===== config.mk =====
export PLATFORM = asap7
export DESIGN_NAME = sd_clk_divider
export DESIGN_NICKNAME = d
export VERILOG_FILES = /design/src/rtl/sd_clk_pkg.sv /design/src/rtl/sd_clk_divider.sv
export SDC_FILE = /design/constraint.sdc
export NUM_CORES = 1
export LEC_CHECK = 0
export ABC_AREA = 1
export BUFFER_PORTS_ARGS = -buffer_cell BUFx2_ASAP7_75t_R
export CAP_MARGIN = 30
export CORE_MARGIN = 2.5
export CORE_UTILIZATION = 55
export CORNER = BC
export DETAILED_ROUTE_END_ITERATION = 16
export GPL_ROUTABILITY_DRIVEN = 0
export GPL_TIMING_DRIVEN = 0
export HOLD_SLACK_MARGIN = 5.0
export PLACE_DENSITY_LB_ADDON = 0.05
export SETUP_SLACK_MARGIN = 50.0
export SLEW_MARGIN = 10
export SYNTH_ARGS = -nofsm -noshare
export SYNTH_HDL_FRONTEND = slang
export SYNTH_SLANG_ARGS = --single-unit

===== constraint.sdc =====
# times in ps, capacitances in fF
create_clock -name clk -period 340 [get_ports clk]
set_clock_uncertainty 20 [all_clocks]
set_input_delay 51 -clock clk [delete_from_list [all_inputs] [get_ports clk]]
set_output_delay 51 -clock clk [all_outputs]
set_load 0.5 [all_outputs]

===== src/rtl/sd_clk_pkg.sv =====
// Shared types and divider constants for the SD clock generator.
package sd_clk_pkg;

  typedef enum logic {
    IDLE = 1'b0,
    RUN  = 1'b1
  } sd_clk_state_t;

  localparam int SD_DIV_INIT_100M = 250;
  localparam int SD_DIV_FAST_100M = 4;
  localparam int SD_DIV_MIN       = 2;

endpackage


===== src/rtl/sd_clk_divider.sv =====
// Programmable SD card clock generator with glitch-free divider changes and
// stop/start applied only at period boundaries.
module sd_clk_divider
  import sd_clk_pkg::*;
#(
  parameter int CNT_W    = 8,
  parameter int INIT_DIV = SD_DIV_INIT_100M
) (
  input  logic             clk,
  input  logic             sys_rst_n,
  input  logic             en,
  input  logic [CNT_W-1:0] div_in,
  input  logic             div_load,
  output logic             sclk,
  output logic             rise_stb,
  output logic             fall_stb,
  output logic             div_ack,
  output logic [CNT_W-1:0] cur_div,
  output logic             idle
);

  sd_clk_state_t    r_state;
  sd_clk_state_t    w_state_nxt;
  logic [CNT_W-1:0] r_cnt;
  logic [CNT_W-1:0] w_cnt_nxt;
  logic [CNT_W-1:0] r_cur_div;
  logic [CNT_W-1:0] w_cur_div_nxt;
  logic [CNT_W-1:0] r_pend_div;
  logic [CNT_W-1:0] w_pend_div_nxt;
  logic             r_pend_vld;
  logic             w_pend_vld_nxt;
  logic             r_sclk;
  logic             w_sclk_nxt;
  logic             r_rise;
  logic             w_rise_nxt;
  logic             r_fall;
  logic             w_fall_nxt;
  logic             r_ack;
  logic             w_ack_nxt;
  logic             r_idle;

  logic [CNT_W-1:0] w_load_div;
  logic [CNT_W-1:0] w_eff_div;
  logic             w_eff_new;
  logic             w_wrap;
  logic             w_apply;
  logic [CNT_W-1:0] w_low_eff;
  logic [CNT_W-1:0] w_low_cur;
  logic [CNT_W-1:0] w_cnt_inc;

  // Low phase length ceil(D/2); computed one bit wider so D at full scale cannot overflow.
  function automatic logic [CNT_W-1:0] lowLen(input logic [CNT_W-1:0] d);
    logic [CNT_W:0] s;
    s = {1'b0, d} + {{CNT_W{1'b0}}, 1'b1};
    return s[CNT_W:1];
  endfunction

  assign w_load_div = (div_in < CNT_W'(SD_DIV_MIN)) ? CNT_W'(SD_DIV_MIN) : div_in;
  // A load arriving on the application edge bypasses the pending register.
  assign w_eff_div  = div_load ? w_load_div : (r_pend_vld ? r_pend_div : r_cur_div);
  assign w_eff_new  = div_load | r_pend_vld;
  assign w_wrap     = (r_cnt == (r_cur_div - CNT_W'(1)));
  assign w_apply    = (r_state == IDLE) | w_wrap;
  assign w_low_eff  = lowLen(w_eff_div);
  assign w_low_cur  = lowLen(r_cur_div);
  assign w_cnt_inc  = r_cnt + CNT_W'(1);

  always_ff @(posedge clk) begin
    if (!sys_rst_n) begin
      r_state    <= IDLE;
      r_cnt      <= '0;
      r_cur_div  <= CNT_W'(INIT_DIV);
      r_pend_div <= '0;
      r_pend_vld <= 1'b0;
      r_sclk     <= 1'b0;
      r_rise     <= 1'b0;
      r_fall     <= 1'b0;
      r_ack      <= 1'b0;
      r_idle     <= 1'b1;
    end else begin
      r_state    <= w_state_nxt;
      r_cnt      <= w_cnt_nxt;
      r_cur_div  <= w_cur_div_nxt;
      r_pend_div <= w_pend_div_nxt;
      r_pend_vld <= w_pend_vld_nxt;
      r_sclk     <= w_sclk_nxt;
      r_rise     <= w_rise_nxt;
      r_fall     <= w_fall_nxt;
      r_ack      <= w_ack_nxt;
      r_idle     <= (w_state_nxt == IDLE);
    end
  end

  always_comb begin
    w_state_nxt = r_state;
    case (r_state)
      IDLE:    if (en) w_state_nxt = RUN;
      RUN:     if (w_wrap && !en) w_state_nxt = IDLE;
      default: w_state_nxt = IDLE;
    endcase
  end

  always_comb begin
    w_cnt_nxt      = r_cnt;
    w_cur_div_nxt  = r_cur_div;
    w_pend_div_nxt = r_pend_div;
    w_pend_vld_nxt = r_pend_vld;
    w_sclk_nxt     = 1'b0;
    w_rise_nxt     = 1'b0;
    w_fall_nxt     = 1'b0;
    w_ack_nxt      = 1'b0;

    if (w_apply) begin
      w_cur_div_nxt  = w_eff_div;
      w_pend_vld_nxt = 1'b0;
      w_ack_nxt      = w_eff_new;
    end else if (div_load) begin
      w_pend_div_nxt = w_load_div;
      w_pend_vld_nxt = 1'b1;
    end

    case (r_state)
      IDLE: begin
        if (en) begin
          w_cnt_nxt  = CNT_W'(1);
          w_sclk_nxt = (CNT_W'(1) >= w_low_eff);
          w_rise_nxt = (CNT_W'(1) == w_low_eff);
        end else begin
          w_cnt_nxt  = '0;
        end
      end
      RUN: begin
        // The wrap edge always lands on cnt=0, which is low for any divider.
        if (w_wrap) begin
          w_cnt_nxt  = '0;
          w_fall_nxt = 1'b1;
        end else begin
          w_cnt_nxt  = w_cnt_inc;
          w_sclk_nxt = (w_cnt_inc >= w_low_cur);
          w_rise_nxt = (w_cnt_inc == w_low_cur);
        end
      end
      default: w_cnt_nxt = '0;
    endcase
  end

  assign sclk     = r_sclk;
  assign rise_stb = r_rise;
  assign fall_stb = r_fall;
  assign div_ack  = r_ack;
  assign cur_div  = r_cur_div;
  assign idle     = r_idle;

endmodule


Yosys cells after proc, flatten, opt, wreduce, memory -nomap -nowiden
Cells that the tools add are included.

storage, ports and cells
  register bits after elaboration = 31
  output and inout port bits = 13
  logic and storage cells = 48

cells by class
  add/sub/neg operators = 4
  $lt $le $gt $ge = 3
  equality and inequality tests = 3
  multiplexer cells = 16
  bitwise operators = 6
  reductions and logical operators = 6

operators by type and width
  kind                   number
  $mux W8                4
  $add A8 B1 Y9 const B  2
  $eq A8 B8 Y1           2
  $pmux W8 S2            1
  $add A8 B1 Y8 const B  1
  $eq A1 B8 Y1 const A   1
  $ge A1 B8 Y1 const A   1
  $ge A8 B8 Y1           1
  $lt A8 B2 Y1 const B   1
  $mux W1                8
  $sub A8 B1 Y8 const B  1
  $pmux W1 S2            3
  $reduce_and A2 Y1      3
  $not A1 Y1             4
  $or A1 B1 Y1           2
  $reduce_or A2 Y1       1
  $logic_and A1 B1 Y1    1
  $logic_not A1 Y1       1

Depth between registers and ports, before layout
Gate-level depths: netlist of the first run.

  depth after elaboration = 7
  gate-level depth with buffers = 13
  gate-level depth less buffers = 12

Least setup slack after synthesis of the first run
OpenSTA, ideal clock, no wires.

  path type = reg2reg
  start point = register r_cur_div[2], in the netlist cur_div[2]
  end point = register r_ack, in the netlist div_ack
  setup time = 15.1 ps
  arrival = 219.1 ps
  slack = 85.8 ps
  cell stages (with the launch flop) = 11
  path buffers = 1
  clock period less this slack = 254.2 ps
  path through = DFFHQNx1 > INVx3 > NOR2x2 > NAND2x2 > NAND2x2 > NAND2x2 > AND2x4 > OAI21x1 > OAI21x1 > BUFx6f > AND3x4

on the way
  longest elaborated chain between the ends = 4

RTL lines
  item                         RTL line              text
  from (decl)                  sd_clk_divider.sv:26  logic [CNT_W-1:0] r_cur_div;
  from (signal assigned)       sd_clk_divider.sv:72  r_cur_div <= CNT_W'(INIT_DIV);
  from (signal assigned)       sd_clk_divider.sv:83  r_cur_div <= w_cur_div_nxt;
  $sub A8 B1 Y8                sd_clk_divider.sv:62  assign w_wrap = (r_cnt == (r_cur_div - CNT_W'(1)));
  $eq A8 B8 Y1                 sd_clk_divider.sv:62
  $or A1 B1 Y1                 sd_clk_divider.sv:63  assign w_apply = (r_state == IDLE) | w_wrap;
  $reduce_and A2 Y1 (no line)  --
  to (signal assigned)         sd_clk_divider.sv:89  r_ack <= w_ack_nxt;
  to (decl)                    sd_clk_divider.sv:38  logic r_ack;

Every way passes these cells.
A chain may end at the register's enable or synchronous reset.

Worst setup path in the final report of the first run
  start point = register r_cur_div[2], in the netlist cur_div[2]
  end point = register r_pend_div[5]

on the way
  longest elaborated chain between the ends = 5

RTL lines
  item                         RTL line              text
  $sub A8 B1 Y8                sd_clk_divider.sv:62
  $eq A8 B8 Y1                 sd_clk_divider.sv:62
  $or A1 B1 Y1                 sd_clk_divider.sv:63
  $not A1 Y1 (no line)         --
  $reduce_and A2 Y1 (no line)  --
  to (signal assigned)         sd_clk_divider.sv:84  r_pend_div <= w_pend_div_nxt;
  to (decl)                    sd_clk_divider.sv:28  logic [CNT_W-1:0] r_pend_div;

Every way passes these cells.

==> results of run 1 <==
[metal layers]
| layer | global-route usage [%] | up-vias | part of all wire (%) |
|---|---|---|---|
| M1 | - | 1063 | - |
| M2 | 8.92 | 1314 | 37 |
| M3 | 10.8 | 73 | 54 |
| M4 | 2.12 | 16 | 6.7 |
| M5 | 1.17 | 0 | 2.2 |
| M6 | 0 | 0 | 0 |
| M7 | 0 | - | 0 |
[kinds of logic after synthesis]
kind of cell | Yosys count | synth area share (%)
compound gates | 64 | 19.0
simple gates | 134 | 37.2
xor+xnor | 24 | 9.97
buf+inv | 67 | 10.2
flops | 31 | 23.3
fa+ha+maj | 1 | 0.338
[where the power goes]
part	internal, mW	leakage (nW)	total (mW)	switching (mW)
registers	0.144	4.90	0.148	0.00381
clock network	0.0823	0.946	0.136	0.0539
logic	0.0567	22.1	0.136	0.0792
total	0.283	27.9	0.420	0.137
[sequential cells by signal, summed over array words and instances (netlist names)]
name and flops:
cur_div 8, r_state 1, sclk 1, rise_stb 1, r_cnt 8, r_pend_div 8
idle 1, div_ack 1, fall_stb 1, r_pend_vld 1
[through the flow]
step | area (um2) | hold slack, ps | worst slack (ps) | util (%)
5_1_grt | 43.4 | 9.16 | 54.7 | 64.4
4_1_cts | 43.4 | 9.49 | 66.5 | 64.4
3_3_place_gp | 42.2 | 23.0 | 67.7 | 62.6
2_1_floorplan | 38.8 | 22.1 | 85.8 | -
6_report | 43.4 | 10.0 | 65.8 | 64.4
3_5_place_dp | 42.2 | 23.2 | 67.0 | 62.6
[placed cells by master (no fill, tap or decap), types with 4 or more instances in the layout]
cell	instances
BUFx2	35
XNOR2x2	5
XOR2x2	18
DFFHQNx1	31
AND3x1	9
NAND2x2	8
NAND2x1	38
OAI21x1	24
NOR2x1	33
NOR3x1	4
AOI21x1	21
INVx1	46
INVx2	6
AO21x1	8
AND2x2	14
OA21x2	4
NAND3x1	20
[critical path, cell delays in order (launching register included)]
cell      delay, ps
DFFHQNx1         54
INVx3            19
NOR2x2           17
NAND2x2          18
INVx2            10
OAI21x1          11
NAND2x1           8
NOR2x1           10
NAND2x1          11
OAI21x1          33
BUFx6f           26
OAI21x1          10
AOI21x1           9
[layout make-up]
| cell class | count | area share [%] |
|---|---|---|
| buffer | 13 | 3.33 |
| clock buffer | 8 | 2.55 |
| inverter | 54 | 5.78 |
| multi-input combinational | 223 | 59.4 |
| sequential | 31 | 20.8 |
| tap | 60 | 4.03 |
| timing repair buffer | 24 | 4.03 |
[path summary, 6_finish.rpt]
path                  from       endpoint  depth (start not counted)
max reg2reg     cur_div[2]  r_pend_div[5]                         12
max             cur_div[2]  r_pend_div[5]                         12
min reg2reg  r_pend_div[1]  r_pend_div[1]                          3
min              div_in[4]  r_pend_div[4]                          3
==> metrics.cfg, run 1 <==
[clocking]
insertion_delay_ps = 39
cts.path.max_buffers = 2
ctsHoldBuffers = 1
cts_tree = built
h-tree-depth = 2
clkTransAtPathRegs_ps = 25
numCtsBuffers = 5
cts-resized-gates = 0
postCtsSetupRepairBufs = 0
cts.sinks = 31
clockRootBuffer = BUFx2

[cells_and_area]
areaGrowthSynthToFinish_pct = 11.9
diodes = 0
drive_gt1_share_pct = 31.4
fillers = 423
finalNonFillerCells = 413
multi_input_area_um2 = 25.8
seq_area_um2 = 9.04
nets = 364

[pwr]
total_power_mw = 0.420
ir_worst_vdd_mv = 2.48
p_per_area_nw_per_um2 = 9690
power.leakage_nw = 27.9

[place]
dp_hpwl_um = 562
dp_cells = 404
portBuffers = 23

[detailed_routing]
m4_length_um = 45
drtIter0Drc = 26
via_per_inst = 5.97
avgRoutedWirePerCell_um = 1.64
ant_nets = 0
wl_m3_um = 365
vias = 2466
drc_errors = 0
drt-total-wl_um = 676
first_pass_iters = 2
wl_m2_um = 249

[die]
io_pins = 25
die_h_um = 13.4
coreArea_um2 = 67.4
initial_utilization_pct = 57.6
num_rows = 30
dieWidth_um = 13.4
die-area_um2 = 179

[synth]
synth_cells = 321
syn-num-nets = 333
ys_seq_elements = 31
netlist.area_leader.share_pct = 23.3
synth_cell_types = 33
dominantRegCellSynth = DFFHQNx1
ys_top_cells_by_count = INVx1 (46), NAND2x1 (38), NOR2x1 (33)
syn_area_um2 = 38.8
seq_area_frac_synth_pct = 23.3
yosysMostFrequentCell = INVx1
synthArstFlopShare_pct = 0
synth.avg_cell_area_um2 = 0.121
yosysWarnings = 1
synth_area_leaders = DFFHQNx1 (23%), NAND2x1 (8.6%), NAND3x1 (8.3%)
synth_top_area_cell = DFFHQNx1

[min_path]
min_path_type = in -> reg

[grt]
grt_pass1_wl_mm = 1.12
first_global_vias = 2443
gr-total-overflow = 0
gr-usage-all-layers_pct = 4.81
grt_max_degree = 11

[sta]
rsz0062_at_grt = no
hold_violations = 0
fin_crit_sh_pct = 80.7
finalSetupViolCount = 0
drv_slew = 0
tns_ps = 0
fmax_mhz = 3650
period_needed_ps = 274
relSlewSlack_pct = 71.9
max_slew.worst_pin.slew_ps = 89.9

[critical_path]
cp.arrival_ps = 281
cp-end-kind = flop
cp_max_fo = 10
cp-start-kind = flop
regToRegSetupSlack_ps = 66
critPathKind = reg -> reg
cp.required_ps = 346

[status]
status = finished, final reports clean

[run]
maxCapViolations = 0

(Power assumes the default switching activity.)
==> inputs of run 2 (changes only) <==
Settings changed: ABC_AREA 1 to 0.
Clock period 340 ps to 260 ps, I/O delays scaled along.
==> metrics.cfg, run 2 <==
[status]
status = finished, final reports clean

[clocking]
clockRootBuffer = BUFx2
cts.sinks = 31
numCtsBuffers = 5
clkTransAtPathRegs_ps = 25
insertion_delay_ps = 38
cts.path.max_buffers = 2
h-tree-depth = 2
cts_tree = built

[critical_path]
cp-end-kind = flop
cp.arrival_ps = 273
cp-start-kind = flop
critPathKind = reg -> reg
cp_cell_sequence = BUFx6f -> XOR2x1 -> AOI211x1 -> OR4x1 -> AOI211x1 -> AO21x1 -> BUFx6f -> BUFx12f -> NAND2x1 -> OA211x2
cp.required_ps = 277
slowest_stage = DFFHQNx1
critPathMaxStageDelay_ps = 49
cpLargestDelayFamily = compound AO/OA/AOI/OAI gates
worst-path-buf-inv = 3
regToRegSetupSlack_ps = 4
cp_max_fo = 8

[synth]
ys_seq_elements = 31
yosysWarnings = 1
netlist.area_leader.share_pct = 27.0
ys_top_cells_by_count = DFFHQNx1 (31), NAND2x1 (27), INVx1 (25)
syn_area_um2 = 33.5
synth_top_area_cell = DFFHQNx1
yosysMostFrequentCell = DFFHQNx1
synth.avg_cell_area_um2 = 0.125
dominantRegCellSynth = DFFHQNx1
synth_area_leaders = DFFHQNx1 (27%), NAND2x1 (7.0%), OA211x2 (6.6%)
syn-num-nets = 281
seq_area_frac_synth_pct = 27.0
synth_cells = 269
synth_cell_types = 39
synthArstFlopShare_pct = 0

[cells_and_area]
final_common_cell = BUFx2
layout_common_cells = BUFx2 (43), DFFHQNx1 (30), INVx1 (25), NAND2x1 (25), BUFx3 (23)
areaGrowthSynthToFinish_pct = 24.0
seq_area_um2 = 9.05
diodes = 0
utilization_pct = 71.2
final_cell_area_um2 = 41.5
finalNonFillerCells = 390
fillers = 311
multi_input_area_um2 = 21.4
nets = 345
drive_gt1_share_pct = 47.9

[place]
preCtsSetupSlack_ps = -3.24
dp_hpwl_um = 496
portBuffers = 23
placed_area_um2 = 37.0
dp_cells = 348

[sta]
fmax_mhz = 3910
max_slew.worst_pin.slew_ps = 69.4
finalWorstSetupSlack_ps = 4.39
finalSetupViolCount = 0
hold_violations = 0
fin_crit_sh_pct = 98.3
period_needed_ps = 256
drv_slew = 0
rsz0062_at_grt = yes
relSlewSlack_pct = 78.3

[pwr]
p_per_area_nw_per_um2 = 11600
clkPwrFrac_pct = 26.9
total_power_mw = 0.484
power.leakage_nw = 29.8
pwr-share-comb_pct = 32.4
swShare_pct = 30.2
p_switching_mw = 0.146
cellInternalPower_mw = 0.338
pwr-share-seq_pct = 40.7
ir_worst_vdd_mv = 2.76

[detailed_routing]
first_pass_iters = 4
avgRoutedWirePerCell_um = 1.72
via_per_inst = 6.37
drtIter0Drc = 64
drt-total-wl_um = 669
vias = 2485
drc_errors = 0
ant_nets = 0

[grt]
grt_use_m2_pct = 9.95
grt_max_degree = 11
gr-total-overflow = 0
gr-usage-all-layers_pct = 5.07
first_global_vias = 2355
busiest_layer = M3
grt_pass1_wl_mm = 1.10
m4_usage_pct = 2.54
use_m3_pct = 10.8

[die]
initial_utilization_pct = 57.4
num_rows = 28
dieWidth_um = 12.8
die_h_um = 12.8
coreArea_um2 = 58.4
die-area_um2 = 164
io_pins = 25

[run]
maxCapViolations = 0

[min_path]
min_path_type = in -> reg

==> run 2: power groups by stage <==
stage	sequential [mW]	combinational, mW	clock (mW)
2_1_floorplan	0.203	0.114	0
3_3_place_gp	0.203	0.134	0
3_5_place_dp	0.203	0.134	0
4_1_cts	0.197	0.155	0.132
5_1_grt	0.198	0.164	0.137
6_report	0.197	0.157	0.130
==> run 2: worst reg2reg max path, stage delays in order, from the launching register on <==
cell      delay, ps
DFFHQNx1         49
BUFx6f           21
XOR2x1           19
AOI211x1         13
OR4x1            30
AOI211x1         23
AO21x1           20
BUFx6f           16
BUFx12f          15
NAND2x1           5
OA211x2          25
==> run 2: area by class of cell <==
type | instances | area share [%]
buffer | 23 | 6.70
clock buffer | 7 | 1.72
clock inverter | 1 | 0.176
inverter | 26 | 2.77
multi-input combinational | 190 | 51.6
sequential | 31 | 21.8
tap | 56 | 3.93
timing repair buffer | 56 | 11.3
==> run 2: logic make-up (layout without fill, tap and decap cells) <==
group / Yosys count / in the layout / synth area share (%)
and+or+nand+nor: 101 / 102 / 29.2
xor gates and xnor gates: 17 / 17 / 8.36
adders and majority gates: 2 / 2 / 0.783
AOI/OAI and AO/OA: 69 / 69 / 23.6
buffers and inverters: 49 / 113 / 11.1
DFF: 31 / 31 / 27.0
==> run 2: timing repair <==
action | CTS | global route
pin swaps | 19 | 8
cloned | 3 | 0
endpoints found under the hold margin | 8 | 0
gates resized for setup | 12 | 2
setup buffers | 21 | 2
endpoints found under the setup margin | 31 | 31
hold buffers | 8 | 0
==> run 2: final timing paths <==
check,to,from,depth (start not counted)
setup reg to reg,r_pend_div[5],cur_div[0],10
hold reg to reg,r_pend_div[0],r_pend_div[0],3
setup / recovery,r_pend_div[5],cur_div[0],10
hold / removal,idle,en,4
==> run 2: through the flow <==
step	setup TNS, ps	hold slack [ps]
6_report	0	10.2
5_1_grt	-12.1	9.91
4_1_cts	0	9.45
3_5_place_dp	-9.30	30.4
3_3_place_gp	-11.5	30.2
2_1_floorplan	0	16.5
==> run 2: per-layer routing <==
metal	wire, um	up-vias
M1	-	1048
M2	241	1313
M3	337	101
M4	70	23
M5	20	0
M6	0	0
M7	0	-
==> inputs of run 3 (changes only) <==
Settings changed: CAP_MARGIN 30 to 0, CTS_BUF_LIST from default to BUFx8_ASAP7_75t_R.
==> metrics.cfg, run 3 (same netlist as run 2, synthesis figures left out) <==
[die]
dieWidth_um = 12.8
coreArea_um2 = 58.4
io_pins = 25
die-area_um2 = 164
num_rows = 28
die_h_um = 12.8
initial_utilization_pct = 57.4

[pwr]
ir_worst_vdd_mv = 2.82
power.leakage_nw = 29.7
p_per_area_nw_per_um2 = 12800

[clocking]
clockRootBuffer = BUFx8
clkTransAtPathRegs_ps = 13
h-tree-depth = 2
numCtsBuffers = 5
cts_tree = built
cts.sinks = 31
insertion_delay_ps = 37
cts.path.max_buffers = 2

[cells_and_area]
finalNonFillerCells = 383
drive_gt1_share_pct = 46.8
nets = 338
layout_common_cells = BUFx2 (32), DFFHQNx1 (30), INVx1 (25), NAND2x1 (25), BUFx3 (23)
final_common_cell = BUFx2
areaGrowthSynthToFinish_pct = 23.4
diodes = 0
utilization_pct = 70.8

[min_path]
min_path_type = in -> reg

[grt]
grt_pass1_wl_mm = 1.06
gr-total-overflow = 0
m4_usage_pct = 2.44
grt_max_degree = 11
gr-usage-all-layers_pct = 5.00
busiest_layer = M3
grt_use_m2_pct = 10.1
use_m3_pct = 10.2
first_global_vias = 2281

[detailed_routing]
drc_errors = 0
first_pass_iters = 3
vias = 2533
ant_nets = 0
via_per_inst = 6.61
drtIter0Drc = 57
drt-total-wl_um = 670
avgRoutedWirePerCell_um = 1.75

[sta]
drv_slew = 0
finalSetupViolCount = 0
fmax_mhz = 3890
hold_violations = 0
finalWorstSetupSlack_ps = 2.82
relSlewSlack_pct = 78.5
period_needed_ps = 257
fin_crit_sh_pct = 98.9
rsz0062_at_grt = yes
max_slew.worst_pin.slew_ps = 68.7

[critical_path]
cp.arrival_ps = 266
critPathLaunch = cur_div[1]
cp_max_fo = 6
critPathMaxStageDelay_ps = 42
cp_cell_sequence = BUFx6f -> AND3x4 -> AND4x1 -> AO21x1 -> AOI211x1 -> AO21x1 -> BUFx6f -> BUFx12f -> NAND2x1 -> OA211x2
rr_startpoint = cur_div[1]
reg2reg_depth = 10
critPathKind = reg -> reg
slowest_stage = DFFHQNx1
r2r_end = r_pend_div[5]
cp-start-kind = flop
cp.required_ps = 269
cp-end-kind = flop
crit_end = r_pend_div[5]
regToRegSetupSlack_ps = 3

[place]
dp_cells = 348
dp_hpwl_um = 496
portBuffers = 23
preCtsSetupSlack_ps = -3.24

[run]
maxCapViolations = 0

[status]
status = finished, final reports clean

## run 3: cell count changes in the layout (fill, tap and decap cells not counted), sizes merged
cell | previous run | this run
INV | 27 | 28
BUF | 86 | 78
## run 3: stage by stage
stage	cell area [um2]	hold WS (ps)	setup TNS (ps)	total power [mW]
floorplan	33.7	16.5	0	0.317
global placement	37.0	30.2	-11.5	0.337
detailed placement	37.0	30.4	-9.30	0.337
CTS	40.8	5.80	0	0.528
global route	41.3	5.27	-16.5	0.545
finish	41.3	6.42	0	0.530
## run 3: worst min path at each step
| stage | start | endpoint | slack (ps) | depth (start not counted) |
|---|---|---|---|---|
| floorplan | en | idle | 16 | 1 |
| global placement | en | idle | 30 | 2 |
| detailed placement | en | idle | 30 | 2 |
| CTS | div_in[2] | r_pend_div[2] | 6 | 2 |
| global route | div_in[2] | r_pend_div[2] | 5 | 2 |
| finish | div_in[2] | r_pend_div[2] | 6 | 2 |
## run 3: report_power, final
group / switching (mW) / total, mW / internal [mW]
clock: 0.0715 / 0.179 / 0.107
sequential: 0.00723 / 0.199 / 0.192
combinational: 0.0709 / 0.153 / 0.0817
## run 3: layer usage
metal | wire length [um] | vias up
M3 | 335 | 123
M2 | 239 | 1358
M6 | 0 | 0
M4 | 75 | 16
M1 | - | 1036
M5 | 20 | 0
M7 | 0 | -
## run 3: cell type report
cell class / count / area, um2
clock inverters: 2 / 0.131
plain buffers: 23 / 2.78
flip-flops and latches: 31 / 9.05
fillers: 310 / 17.0
well taps: 56 / 1.63
clock buffers: 6 / 1.05
repair buffers: 49 / 4.13
multi-input cells: 190 / 21.4
inverters: 26 / 1.15
## run 3: critical path: cells and delay by family (launching register included)
kind / cells / cell delay (ps)
and+or+nand+nor: 3 / 50
AOI/OAI and AO/OA: 4 / 86
DFF: 1 / 42
buffers and inverters: 3 / 48
## run 3: timing repair
| action | 4_1_cts | 5_1_grt |
|---|---|---|
| pin swaps | 13 | 5 |
| endpoints found under the setup margin | 31 | 31 |
| cloned | 3 | 2 |
| endpoints found under the hold margin | 2 | 0 |
| setup buffers | 19 | 1 |
| resized for setup | 9 | 8 |
| hold buffers | 2 | 0 |
